<file path="config.mk">
export PLATFORM = asap7
export DESIGN_NAME = ins_fetch_ctrl
export DESIGN_NICKNAME = d
export VERILOG_FILES = /design/src/rtl/ins_fetch_ctrl.sv
export SDC_FILE = /design/constraint.sdc
export NUM_CORES = 1
export LEC_CHECK = 0
export BUFFER_PORTS_ARGS = -buffer_cell BUFx2_ASAP7_75t_R
export CAP_MARGIN = 20
export CORE_MARGIN = 1.5
export CORE_UTILIZATION = 50
export CORNER = BC
export DETAILED_ROUTE_END_ITERATION = 10
export PLACE_DENSITY = 0.81
export SETUP_SLACK_MARGIN = 10.0
export SLEW_MARGIN = 40
export SYNTH_ARGS = -nofsm -noshare
export SYNTH_HDL_FRONTEND = slang
export SYNTH_SLANG_ARGS = --single-unit
</file>
<file path="constraint.sdc">
# times in ps, capacitances in fF
create_clock -name clk -period 277 [get_ports clk]
set_clock_uncertainty 5 [all_clocks]
set_input_delay 13.85 -clock clk [delete_from_list [all_inputs] [get_ports clk]]
set_output_delay 13.85 -clock clk [all_outputs]
set_load 5 [all_outputs]
</file>
<file path="src/rtl/ins_fetch_ctrl.sv">
// Fetch/control-flow stage: captures the ROM word into the instruction register,
// resolves jumps, calls, returns and hardware loops, and steers the PC.
module ins_fetch_ctrl #(
  parameter int ADDR_W      = 10,
  parameter int INS_W       = 16,
  parameter int STACK_DEPTH = 4
) (
  input  logic              clk,
  input  logic              rst,
  input  logic [ADDR_W-1:0] addr_ins,
  input  logic [INS_W-1:0]  ins_data,
  input  logic              zero_flag,
  input  logic              stall,
  output logic [INS_W-1:0]  ir,
  output logic              ir_valid,
  output logic              pc_load,
  output logic [ADDR_W-1:0] jump_ins,
  output logic              stack_err
);

  localparam int IDX_W = (STACK_DEPTH > 1) ? $clog2(STACK_DEPTH) : 1;
  localparam int SP_W  = $clog2(STACK_DEPTH) + 1;
  localparam logic [SP_W-1:0] SP_FULL = SP_W'(STACK_DEPTH);

  localparam logic [0:0] S_RUN  = 1'b0;
  localparam logic [0:0] S_HALT = 1'b1;

  localparam logic [3:0] OP_HALT = 4'h0;
  localparam logic [3:0] OP_LDC  = 4'hA;
  localparam logic [3:0] OP_LOOP = 4'hB;
  localparam logic [3:0] OP_JMP  = 4'hC;
  localparam logic [3:0] OP_JZ   = 4'hD;
  localparam logic [3:0] OP_CALL = 4'hE;
  localparam logic [3:0] OP_RET  = 4'hF;

  logic [0:0]        state;
  logic [SP_W-1:0]   sp;
  logic [7:0]        count;
  logic [ADDR_W-1:0] stack_mem [STACK_DEPTH];

  logic [3:0]        opcode;
  logic [ADDR_W-1:0] target;
  logic [ADDR_W-1:0] ret_addr;
  logic [ADDR_W-1:0] top;
  logic [SP_W-1:0]   sp_dec;
  logic              stack_full;
  logic              stack_empty;
  logic              decode_en;

  logic              taken;
  logic [ADDR_W-1:0] dest;
  logic              push;
  logic              pop;
  logic              err_set;
  logic              ldc;
  logic              cnt_dec;

  assign opcode      = ins_data[15:12];
  assign target      = ADDR_W'(ins_data[9:0]);
  assign ret_addr    = addr_ins + ADDR_W'(1);
  assign sp_dec      = sp - 1'b1;
  assign top         = stack_mem[sp_dec[IDX_W-1:0]];
  assign stack_full  = (sp == SP_FULL);
  assign stack_empty = (sp == '0);
  assign decode_en   = (state == S_RUN) && !stall && !rst;

  always_comb begin
    taken   = 1'b0;
    dest    = target;
    push    = 1'b0;
    pop     = 1'b0;
    err_set = 1'b0;
    ldc     = 1'b0;
    cnt_dec = 1'b0;
    case (opcode)
      OP_JMP:  taken = 1'b1;
      OP_JZ:   taken = zero_flag;
      OP_CALL: begin
        // A call on a full stack still jumps; only the return address is lost.
        taken = 1'b1;
        if (stack_full) err_set = 1'b1;
        else            push    = 1'b1;
      end
      OP_RET: begin
        if (stack_empty) begin
          err_set = 1'b1;
        end else begin
          taken = 1'b1;
          pop   = 1'b1;
          dest  = top;
        end
      end
      OP_LOOP: begin
        if (count != 8'd0) begin
          taken   = 1'b1;
          cnt_dec = 1'b1;
        end
      end
      OP_LDC:  ldc = 1'b1;
      default: ;
    endcase
  end

  always_ff @(posedge clk) begin
    if (decode_en && push) stack_mem[sp[IDX_W-1:0]] <= ret_addr;
  end

  always_ff @(posedge clk) begin
    if (rst) begin
      state     <= S_RUN;
      ir        <= '0;
      ir_valid  <= 1'b0;
      pc_load   <= 1'b0;
      jump_ins  <= '0;
      sp        <= '0;
      count     <= '0;
      stack_err <= 1'b0;
    end else if (state == S_HALT) begin
      pc_load  <= 1'b1;
      ir_valid <= 1'b0;
    end else if (stall) begin
      // Reload the current address so the PC holds until the stall lifts.
      pc_load  <= 1'b1;
      jump_ins <= addr_ins;
      ir_valid <= 1'b0;
    end else begin
      ir       <= ins_data;
      ir_valid <= 1'b1;
      if (opcode == OP_HALT) begin
        state    <= S_HALT;
        pc_load  <= 1'b1;
        jump_ins <= addr_ins;
      end else begin
        pc_load <= taken;
        if (taken) jump_ins <= dest;
      end
      if (push)      sp <= sp + 1'b1;
      else if (pop)  sp <= sp_dec;
      if (err_set)   stack_err <= 1'b1;
      if (ldc)          count <= ins_data[7:0];
      else if (cnt_dec) count <= count - 1'b1;
    end
  end

endmodule

</file>
* After elaboration in Yosys (flattened, before gate mapping) *
Memories as Yosys holds them, arrays and structs flattened.
Cells that the tools add are included.

word-level totals
  bits of input ports = 30
  register bits after elaboration = 41
  bits in writable memories = 40
  output and inout bits = 29
  memories = 1
  logic and storage cells = 69

memory list
  name       words  bits a word  rd ports  clocked after memory_dff  wr ports  RTL line  source
  stack_mem  4      10           1         0                         1         39        logic [ADDR_W-1:0] stack_mem [STACK_DEPTH];

operators by class
  muxes and demuxes = 29
  reductions and logical operators = 18
  $add $sub $neg = 4
  eq/ne operators = 7
  bitwise gates (word level) = 2

operator list
  operator                                          number
  two-way mux 10 bit                                5
  equality test 4 bit, second input constant        6
  two-way mux 1 bit                                 18
  two-way mux 8 bit                                 2
  adder 10 x 1 -> 10 bit, second input constant     1
  AND reduction 3 bit                               3
  nonzero test 8 bit                                1
  subtractor 8 x 1 -> 8 bit, second input constant  1
  two-way mux 3 bit                                 2
  zero test 4 bit                                   1
  one-hot mux 1 bit (4 select lines)                1
  AND reduction 2 bit                               2
  nonzero test 2 bit                                2
  OR reduction 2 bit                                2
  adder 3 x 1 -> 3 bit, second input constant       1
  equality test 3 bit, second input constant        1
  logical AND 1 bit                                 3
  zero test 3 bit                                   1
  nonzero test 3 bit                                1
  subtractor 3 x 1 -> 3 bit, second input constant  1
  zero test 1 bit                                   2
  NOT 1 bit                                         2
  one-hot mux 1 bit (2 select lines)                1

* Depth between registers and ports, before layout *
Gate-level depths: netlist (run 1).
An unclocked memory read counts as a cell.

  word-level depth = 7
  depth in mapped cells = 9
  depth with buffers taken out = 5

* Worst setup path before layout (run 1) *
No wires, ideal clock.

  path kind = register to register
  start = register sp[1]
  end = memory stack_mem[2][9]
  period minus slack after synthesis = 207.5 ps
  stages on the path, launching flop included = 8
  arrival = 187.5 ps
  data required time = 257.0 ps
  path buffers = 4
  setup time = 15.0 ps
  setup slack = 69.5 ps
  cells stage by stage = DFFHQNx1 BUFx2 BUFx2 OR5x1 BUFx6f BUFx12f NAND2x2 OA21x2

on the way
  word-level cells in the longest chain between the ends = 6

RTL lines
  what                                     RTL line  source
  start, declared                          37        logic [SP_W-1:0] sp;
  start signal, assigned                   137       if (push) sp <= sp + 1'b1;
  start signal, assigned                   138       else if (pop) sp <= sp_dec;
  equality test 3 bit                      63        assign stack_full = (sp == SP_FULL);
  two-way mux 1 bit                        81        if (stack_full) err_set = 1'b1;
  two-way mux 1 bit                        75        case (opcode)
  logical AND 1 bit                        105       if (decode_en && push) stack_mem[sp[IDX_W-1:0]] <= ret_addr;
  two-way mux 1 bit                        105
  two-way mux 1 bit (not written as such)  105
  end, declared                            39

Parallel ways exist; a longest one is shown, timed or not.

* Worst setup path after layout (run 1) *
  start = register count[0]
  end = register jump_ins[6]

on the way
  word-level cells in the longest chain between the ends = 5

RTL lines
  what                                  RTL line  source
  start, declared                       38        logic [7:0] count;
  start signal, assigned                140       if (ldc) count <= ins_data[7:0];
  start signal, assigned                141       else if (cnt_dec) count <= count - 1'b1;
  nonzero test 8 bit                    94        if (count != 8'd0) begin
  two-way mux 1 bit                     94
  one-hot mux 1 bit (4 select lines)    75
  nonzero test 3 bit (no source line)   --
  AND reduction 2 bit (no source line)  --
  end signal, assigned                  124       jump_ins <= addr_ins;
  end signal, assigned                  132       jump_ins <= addr_ins;
  end signal, assigned                  135       if (taken) jump_ins <= dest;
  end, declared                         17        output logic [ADDR_W-1:0] jump_ins,

No other way between the ends.
A chain may end at the register's enable or synchronous reset.

==> results.yml, run 1 <==
run_status:
  status: "finished clean"
clock_tree:
  postCtsHoldBufs: 27
  cts_tree: "done"
  cts_sinks: 81
  cts_buffers: 9
  htree_levels: 3
  clockBufferDepth: 2
  cts_setup_buffers: 0
  worstSkewPairLatency_ps: 49
  cts-root-buf: "BUFx4"
  cts_resized: 0
  path_clk_slew_ps: 19
setup_path:
  endpoint_kind: "flop"
  crit_path_start_kind: "flop"
  arrival_ps: 267
  crit_fanout: 11
  required_ps: 313
  criticalPathCategory: "reg -> reg"
route:
  routedWlPerCell_um: 1.97
  vias_per_cell: 7.17
  final_antenna_net_count: 0
  vias: 4701
  initialDrtViolationCount: 110
  drt_wl_total_um: 1300
  drt_drc_violations_left: 0
  drt-pass1-iter-count: 3
place:
  placed_area_um2: 67.4
  pre_cts_ws_ps: 44.8
  io_buffers: 58
  hpwlAfterDp_um: 941
  place_congestion: 0.525
logic_synthesis:
  yosysTopAreaCell: "DFFHQNx1"
  synth_ff_type: "DFFHQNx1"
  synthesis.area_um2: 64.0
  synth_fa_ha_area_share_pct: 0
  async_flop_share_pct: 0
  synthTopCellsByArea: "DFFHQNx1 37%, NAND2x1 9.4%, OA211x2 8.6%, OA21x2 8.4%, OR3x1 4.4%"
  ys_ff_latch: 81
  yosysSeqAreaShare_pct: 36.9
  synth_comb_area_leader: "compound AO/OA/AOI/OAI gates"
  synth-simple-area-share_pct: 24.4
  synthTopCellsByCount: "81 x DFFHQNx1, 69 x NAND2x1, 60 x INVx1"
  synth_top_area_share_pct: 36.9
  yosysWarningCount: 1
  syn_area_per_cell_um2: 0.128
  synth.most_common_cell: "DFFHQNx1"
  syn-num-nets: 532
  synthCells: 502
  synth.distinct_cells: 33
  synth_compound_area_share_pct: 25.4
  synth-xor-area-share_pct: 2.76
power_and_ir_drop:
  power_switching_w: 0.000277
  power.leakage_nw: 47.6
  ir_drop_mv: 10.7
  p_sw_share_pct: 27.3
  p_per_area_nw_per_um2: 14300
  p_comb_share_pct: 20.1
  p_clk_share_pct: 31.3
  seqPwrFrac_pct: 48.7
  p_int_w: 0.000740
grt:
  overflow: 0
  grt_pass1_vias: 4179
  grt_usage_pct: 7.69
  grt_first_pass_wirelength_um: 2080
  grt_max_degree: 27
cells_and_area:
  finish.instance_area_um2: 71.3
  fill_cells: 614
  fin_nets: 600
  multi_input_area_um2: 33.6
  drive_gt1_share_pct: 43.9
  seq_area_um2: 23.6
  syn_to_final_growth_pct: 11.4
  antenna-diode-count: 0
floorplanning:
  rows: 41
  die-height_um: 14.3
  fp.coreArea_um2: 125
  ios: 59
  initial_utilization_pct: 51.2
  die_w_um: 14.3
  die_area_um2: 205
worst_hold_path:
  hp-class: "in -> reg"
sta:
  fmax_ghz: 4.32
  hold_violations: 0
  tightest_slew_ps: 71.3
  setup_ws_ps: 45.6
  min_period_ps: 231
  setup_viol: 0
  slew_viol_final: 0
  max-slew-margin-rel_pct: 77.7
  rsz0062_at_grt: "no"
  fin_setup_tns_ps: 0
  period_share_pct: 83.5
job:
  cap_viol_max_count: 0
final timing paths:
path | from | slack, ps | end | cells past startpoint
min reg2reg | stack_err$_SDFFE_PP0P_ | 38 | stack_err$_SDFFE_PP0P_ | 2
min | stall | 2 | state$_SDFF_PP0_ | 3
max reg2reg | count[0]$_SDFFE_PP0P_ | 46 | jump_ins[6]$_SDFFE_PP0P_ | 5
max | count[0]$_SDFFE_PP0P_ | 46 | jump_ins[6]$_SDFFE_PP0P_ | 5
metrics by stage:
stage	util [%]	total power, W	hold WS (ps)	cells
after global placement	54.0	0.000706	30.9	614
after CTS	57.1	0.00102	0.723	656
final	57.1	0.00102	2.05	656
after detailed placement	54.0	0.000708	31.1	614
after global routing	57.1	0.00104	1.18	656
after floorplan	-	0.000671	14.0	502
kinds of logic (layout without fill, tap and decap cells):
group,count (synthesis),after routing
AOI/OAI and AO/OA,144,144
xor gates and xnor gates,11,11
buffers and inverters,99,171
DFF,81,81
and+or+nand+nor,167,167
cell usage in the layout, fill, tap and decap left out, types with 2 or more instances in the layout:
cell type	count
AND4x1	9
XOR2x2	5
AOI21x1	4
INVx3	2
OA211x2	47
BUFx4	9
BUFx2	86
NAND2x2	6
OR5x1	4
INVx1	60
AO221x1	10
AND3x1	10
BUFx3	10
NAND2x1	69
DFFHQNx1	81
AO21x1	12
AND2x2	20
OAI21x1	7
OR4x1	2
AND5x1	3
OA21x2	53
OR3x1	32
XNOR2x2	6
AO32x1	7
NOR2x1	7
NAND3x1	3
metal layers:
metal  GRT usage (%)  vias up  wire (um)
M2              17.9     2503        503
M3              14.8      288        618
M1                 -     1865          -
M7                 0        -          0
M4              2.32       45        125
M5              2.54        0         47
M6                 0        0          0
power groups by stage:
stage          registers (W)  clock network, W  logic (W)
2_1_floorplan       0.000511                 0   0.000160
3_3_place_gp        0.000512                 0   0.000194
3_5_place_dp        0.000512                 0   0.000196
4_1_cts             0.000496          0.000319   0.000204
5_1_grt             0.000497          0.000333   0.000213
6_report            0.000496          0.000318   0.000204
state kept, by name, indices dropped and copies added, names as in the netlist:
name and count:
sp 3, stack_err 1, ir 16, jump_ins 10
state 1, ir_valid 1, stack_mem 40, pc_load 1
count 8
worst max-delay path, stage by stage, from the launching register on:
cell	delay [ps]
DFFHQNx1	49
AND4x1	37
AOI211x1	33
NAND2x1	43
AO221x1	34
OA211x2	20
layout make-up:
class / instances / area share (%)
Multi-Input combinational cell: 322 / 47.2
Sequential cell: 81 / 33.1
Timing Repair Buffer: 95 / 9.92
Inverter: 61 / 3.76
Tap cell: 82 / 3.35
Clock buffer: 12 / 2.33
Clock inverter: 3 / 0.348
Power figures use the tool's default switching activity.
==> run 2: changes to the inputs <==
--- a/config.mk
+++ b/config.mk
@@ -5,13 +5,14 @@
 export SDC_FILE = /design/constraint.sdc
 export NUM_CORES = 1
 export LEC_CHECK = 0
+export ABC_AREA = 1
 export BUFFER_PORTS_ARGS = -buffer_cell BUFx2_ASAP7_75t_R
 export CAP_MARGIN = 20
 export CORE_MARGIN = 1.5
 export CORE_UTILIZATION = 50
 export CORNER = BC
 export DETAILED_ROUTE_END_ITERATION = 10
-export PLACE_DENSITY = 0.81
+export PLACE_DENSITY = 0.83
 export SETUP_SLACK_MARGIN = 10.0
 export SLEW_MARGIN = 40
 export SYNTH_ARGS = -nofsm -noshare
==> constraint.sdc (replaced) <==
# times in ps, capacitances in fF
create_clock -name clk -period 190 [get_ports clk]
set_clock_uncertainty 5 [all_clocks]
set_input_delay 9.5 -clock clk [delete_from_list [all_inputs] [get_ports clk]]
set_output_delay 9.5 -clock clk [all_outputs]
set_load 5 [all_outputs]
==> results.yml, run 2 <==
sta:
  slew_viol_final: 0
  fmax_ghz: 5.47
  hold_violations: 0
  period_share_pct: 96.3
  tightest_slew_ps: 110
  rsz0062_at_grt: "yes"
  max-slew-margin-rel_pct: 65.5
  setup_viol: 0
  setup_ws_ps: 7.10
  min_period_ps: 183
  fin_setup_tns_ps: 0
logic_synthesis:
  syn_area_per_cell_um2: 0.123
  synth_top_area_share_pct: 34.9
  yosysWarningCount: 1
  synthTopCellsByCount: "84 x INVx1, 81 x DFFHQNx1, 71 x NAND2x1"
  synth.most_common_cell: "INVx1"
  async_flop_share_pct: 0
  syn-num-nets: 581
  synth.distinct_cells: 31
  ys_ff_latch: 81
  synthTopCellsByArea: "DFFHQNx1 35%, OAI21x1 10%, NAND2x1 9.2%, OA21x2 8.1%, NOR2x1 6.7%"
  yosysTopAreaCell: "DFFHQNx1"
  synthCells: 551
  yosysSeqAreaShare_pct: 34.9
  synthesis.area_um2: 67.8
  synth_ff_type: "DFFHQNx1"
cells_and_area:
  fin_nets: 758
  final_util_pct: 65.5
  syn_to_final_growth_pct: 27.3
  largest_reg_flops: 40
  final_cell_mix: "132 x BUFx2, 79 x DFFHQNx1, 78 x INVx1"
  layout_commonest_cell: "BUFx2"
  drive_gt1_share_pct: 44.5
  antenna-diode-count: 0
floorplanning:
  die-height_um: 14.6
  die_area_um2: 214
  fp.coreArea_um2: 132
  initial_utilization_pct: 51.5
  ios: 59
  die_w_um: 14.6
  rows: 42
clock_tree:
  clockBufferDepth: 2
  cts_tree: "done"
  cts_sinks: 81
  path_clk_slew_ps: 19
  cts_buffers: 9
  worstSkewPairLatency_ps: 49
  cts-root-buf: "BUFx4"
  htree_levels: 3
setup_path:
  worstPathCellList: "BUFx3 > INVx1 > NAND2x1 > BUFx6f > OAI22x1 > NOR3x1 > OAI21x1 > NOR2x1 > NOR2x1"
  crit_path_start_kind: "flop"
  startpoint: "sp[0]$_SDFFE_PP0P_"
  crit_fanout: 10
  required_ps: 224
  crit_top_cell: "NOR2x1"
  max_stage_delay_ps: 48
  criticalPathCategory: "reg -> reg"
  path_delay_family: "buffers and inverters"
  critical_path.slowest_cell: "DFFHQNx2"
  arrival_ps: 217
  cp_num_buf_inv: 3
  reg2reg_from: "sp[0]$_SDFFE_PP0P_"
  endpoint_kind: "flop"
route:
  vias: 5233
  drt_wl_total_um: 1460
  final_antenna_net_count: 0
  drt_drc_violations_left: 0
  vias_per_cell: 6.41
  routedWlPerCell_um: 1.79
  initialDrtViolationCount: 63
  drt-pass1-iter-count: 3
power_and_ir_drop:
  p_per_area_nw_per_um2: 18200
  ir_drop_mv: 5.90
  power_w: 0.00157
  power.leakage_nw: 57.9
grt:
  grt_usage_pct: 8.27
  grt_first_pass_wirelength_um: 2300
  grt_pass1_vias: 5017
  grt_max_degree: 34
  overflow: 0
place:
  hpwlAfterDp_um: 1030
  io_buffers: 58
  pre_cts_ws_ps: -1.62
  place_congestion: 0.552
run_status:
  status: "finished clean"
worst_hold_path:
  hp-class: "in -> reg"
  min_from: "ins_data[4]"
job:
  cap_viol_max_count: 0
==> run 2: cell count changes in the layout (fill, tap and decap cells not counted), sizes merged, moves of 11 or more <==
cell	previous run	this run
BUF	107	204
OAI21	7	60
OA211	47	0
NOR2	7	53
OR3	33	0
INV	64	95
AOI21	4	19
AO21	12	24
NOR3	0	11
OAI22	0	11
==> run 2: logic make-up after synthesis <==
| family | share of synthesized area [%] |
|---|---|
| buffers and inverters | 9.68 |
| and+or+nand+nor | 24.4 |
| xor gates and xnor gates | 2.37 |
| DFF | 34.9 |
| AOI/OAI and AO/OA | 28.7 |
==> run 2: path summary, 6_finish.rpt <==
kind                                to  slack [ps]  cells past startpoint
max           jump_ins[6]$_SDFFE_PP0P_           7                      9
min           jump_ins[4]$_SDFFE_PP0P_           1                      6
min reg2reg  stack_mem[2][5]$_DFFE_PP_          41                      2
max reg2reg   jump_ins[6]$_SDFFE_PP0P_           7                      9
==> run 2: per-stage QoR <==
| step | hold slack (ps) | std cells | cell area [um2] |
|---|---|---|---|
| detailed placement | 21.8 | 705 | 76.2 |
| global route | 0.897 | 817 | 86.3 |
| floorplan | 10.1 | 551 | 68.0 |
| finish | 0.968 | 817 | 86.3 |
| global placement | 21.9 | 705 | 76.2 |
| CTS | 0.104 | 800 | 84.1 |
==> run 2: per-layer routing <==
metal	up-vias	GRT usage, %	wire, um
M7	-	0	0
M1	2106	-	-
M5	0	3.11	55
M4	44	1.52	116
M3	278	17.7	759
M6	0	0	0
M2	2805	17.7	528
==> run 2: worst min-delay path: stages <==
cell and delay [ps]:
BUFx2 10, BUFx2 14, OAI21x1 10, OAI21x1 7, NOR2x1 7, NOR2x1 8
==> run 2: report_power, final <==
part / leakage [nW] / switching [W] / internal, W
registers: 12.2 / 0.0000272 / 0.000703
logic: 44.2 / 0.000209 / 0.000182
clock network: 1.45 / 0.000235 / 0.000213
==> run 2: timing repair <==
action | CTS | global route
pin swaps | 4 | 7
setup buffers | 6 | 13
endpoints found under the setup margin | 27 | 47
resized for setup | 8 | 20
gates cloned | 1 | 3
hold endpoints to repair | 68 | 1
hold buffers | 72 | 1
==> run 2: area by class of cell <==
type,instances,area (um2)
fillers,634,45.4
multi-input cells,353,38.2
flip-flops and latches,81,23.6
repair buffers,191,15.8
inverters,92,4.34
well taps,84,2.45
clock buffers,13,1.57
clock inverters,3,0.248
==> run 3: changes to the inputs <==
--- a/config.mk
+++ b/config.mk
@@ -8,7 +8,7 @@
 export ABC_AREA = 1
 export BUFFER_PORTS_ARGS = -buffer_cell BUFx2_ASAP7_75t_R
 export CAP_MARGIN = 20
-export CORE_MARGIN = 1.5
+export CORE_MARGIN = 1
 export CORE_UTILIZATION = 50
 export CORNER = BC
 export DETAILED_ROUTE_END_ITERATION = 10
==> constraint.sdc (replaced) <==
# times in ps, capacitances in fF
create_clock -name clk -period 150 [get_ports clk]
set_clock_uncertainty 5 [all_clocks]
set_input_delay 7.5 -clock clk [delete_from_list [all_inputs] [get_ports clk]]
set_output_delay 7.5 -clock clk [all_outputs]
set_load 5 [all_outputs]
==> results.yml, run 3 (synthesized netlist as in run 2, its figures left out) <==
route:
  vias_per_cell: 6.35
  drt_drc_violations_left: 0
  drt_wl_total_um: 1500
  vias: 5353
  initialDrtViolationCount: 82
  final_antenna_net_count: 0
  drt-pass1-iter-count: 3
  routedWlPerCell_um: 1.78
power_and_ir_drop:
  p_per_area_nw_per_um2: 22900
  power.leakage_nw: 63.0
  ir_drop_mv: 10.0
  power_w: 0.00207
setup_path:
  endpoint_kind: "flop"
  critical_path.slowest_cell: "DFFHQNx2"
  path_depth: 9
  r2r_end: "stack_mem[0][5]$_DFFE_PP_"
  reg2reg_slack_ps: -42
  crit_fanout: 7
  reg2reg_from: "sp[1]$_SDFFE_PP0P_"
  crit_top_cell: "NAND2x2"
  required_ps: 188
  worstPathCellList: "NAND2x2 > INVx5 > NAND2x2 > NAND2x2 > NOR2x2 > NAND2x2 > BUFx6f > NAND2x2 > OA21x2"
  criticalPathCategory: "reg -> reg"
  crit_end: "stack_mem[0][5]$_DFFE_PP_"
  startpoint: "sp[1]$_SDFFE_PP0P_"
  reg2reg_depth: 9
  arrival_ps: 230
  path_delay_family: "simple AND/OR/NAND/NOR gates"
  crit_path_start_kind: "flop"
  max_stage_delay_ps: 49
  cp_num_buf_inv: 2
place:
  place_congestion: 0.575
  io_buffers: 58
  placed_area_um2: 79.4
  dpl.cell_count: 739
  hpwlAfterDp_um: 1040
cells_and_area:
  layout_commonest_cell: "BUFx2"
  layout.cells.non_filler: 843
  fin_nets: 784
  syn_to_final_growth_pct: 33.8
  finish.instance_area_um2: 90.6
  final_cell_mix: "124 x BUFx2, 79 x DFFHQNx1, 77 x INVx1"
  drive_gt1_share_pct: 48.1
  largest_reg_flops: 40
  antenna-diode-count: 0
  fill_cells: 551
job:
  cap_viol_max_count: 0
grt:
  use_m4_pct: 2.45
  grt_pass1_vias: 5288
  grt_usage_pct: 10.1
  grt_first_pass_wirelength_um: 2380
  overflow: 0
  grt_max_degree: 34
  grtUsagem2_pct: 20.1
  grtUsagem3_pct: 22.5
  grt.busiest_layer: "M3"
sta:
  period_share_pct: 128
  setup_ws_ps: -42.4
  min_period_ps: 192
  setup_viol: 62
  rsz0062_at_grt: "yes"
  max-slew-margin-rel_pct: 64.9
  tightest_slew_ps: 112
  hold_violations: 0
  fmax_ghz: 5.20
  slew_viol_final: 0
floorplanning:
  die_area_um2: 186
  rows: 42
  ios: 59
  die-height_um: 13.6
  fp.coreArea_um2: 132
  die_w_um: 13.6
  initial_utilization_pct: 51.5
clock_tree:
  path_clk_slew_ps: 22
  worstSkewPairLatency_ps: 50
  htree_levels: 3
  clockBufferDepth: 2
  cts_tree: "done"
  cts-root-buf: "BUFx4"
  cts_sinks: 81
  cts_buffers: 9
worst_hold_path:
  hp-class: "in -> reg"
run_status:
  status: "finished, violations left"
  violations: "negative setup slack"
run 3: cell count changes in the layout (fill, tap and decap cells not counted), moves of 2 or more:
cell | before | now
INVx2 | 9 | 7
AND2x2 | 13 | 11
NOR2x1 | 48 | 45
NAND2x1 | 66 | 58
NOR2x2 | 5 | 8
AND2x4 | 1 | 3
NAND2x2 | 14 | 22
BUFx3 | 42 | 66
BUFx2 | 132 | 124
BUFx6f | 18 | 24
INVx3 | 5 | 7
BUFx12 | 2 | 0
run 3: where the power goes:
part	switching (W)	internal, W	total, W
combinational	0.000274	0.000255	0.000529
clock	0.000347	0.000269	0.000616
sequential	0.0000398	0.000889	0.000928
run 3: metal layers:
metal / vias to the layer above / share of wire (%) / wire [um]
M1: 2158 / - / -
M2: 2884 / 34 / 505
M3: 260 / 54 / 807
M4: 51 / 8.7 / 131
M5: 0 / 3.7 / 55
M6: 0 / 0 / 0
M7: - / 0 / 0
run 3: layout make-up:
class                      instances  area [um2]  area share, %
timing repair buffer             217        18.8           20.7
sequential                        81        23.6           26.1
tap                               84        2.45           2.70
clock inverter                     6        1.04           1.14
multi-input combinational        353        38.9           43.0
inverter                          92        4.40           4.86
clock buffer                      10        1.36           1.50
run 3: metrics by stage:
step	setup slack, ps	TNS [ps]	utilization, %	hold WS [ps]
floorplan	-60.2	-2516	-	8.07
detailed placement	-41.3	-1905	60.3	20.1
finish	-42.4	-1909	68.8	1.73
global placement	-37.1	-1737	60.3	19.9
global route	-46.3	-2263	68.8	0.289
CTS	-36.9	-1766	67.6	0.0745
run 3: worst min-delay path by stage:
| stage | startpoint | endpoint | slack (ps) | cells past startpoint |
|---|---|---|---|---|
| after floorplan | ins_data[0] | ir[0]$_SDFFE_PP0P_ | 8 | 1 |
| after global placement | ins_data[10] | ir[10]$_SDFFE_PP0P_ | 20 | 2 |
| after detailed placement | ins_data[11] | ir[11]$_SDFFE_PP0P_ | 20 | 2 |
| after CTS | addr_ins[7] | stack_mem[0][8]$_DFFE_PP_ | 0.07 | 5 |
| after global routing | ins_data[11] | ir[11]$_SDFFE_PP0P_ | 0.3 | 5 |
| final | rst | sp[2]$_SDFFE_PP0P_ | 2 | 5 |
run 3: repair_timing:
action | in CTS | in global routing
cloned | 5 | 1
gates resized for setup | 35 | 20
hold buffers | 67 | 1
endpoints found under the setup margin | 79 | 81
hold endpoints to repair | 54 | 1
pin swaps | 32 | 10
setup buffers | 8 | 7
run 3: worst min-delay path, stage by stage:
cell and delay, ps:
BUFx2 10, BUFx2 11, BUFx2 14, BUFx3 18, AOI21x1 7
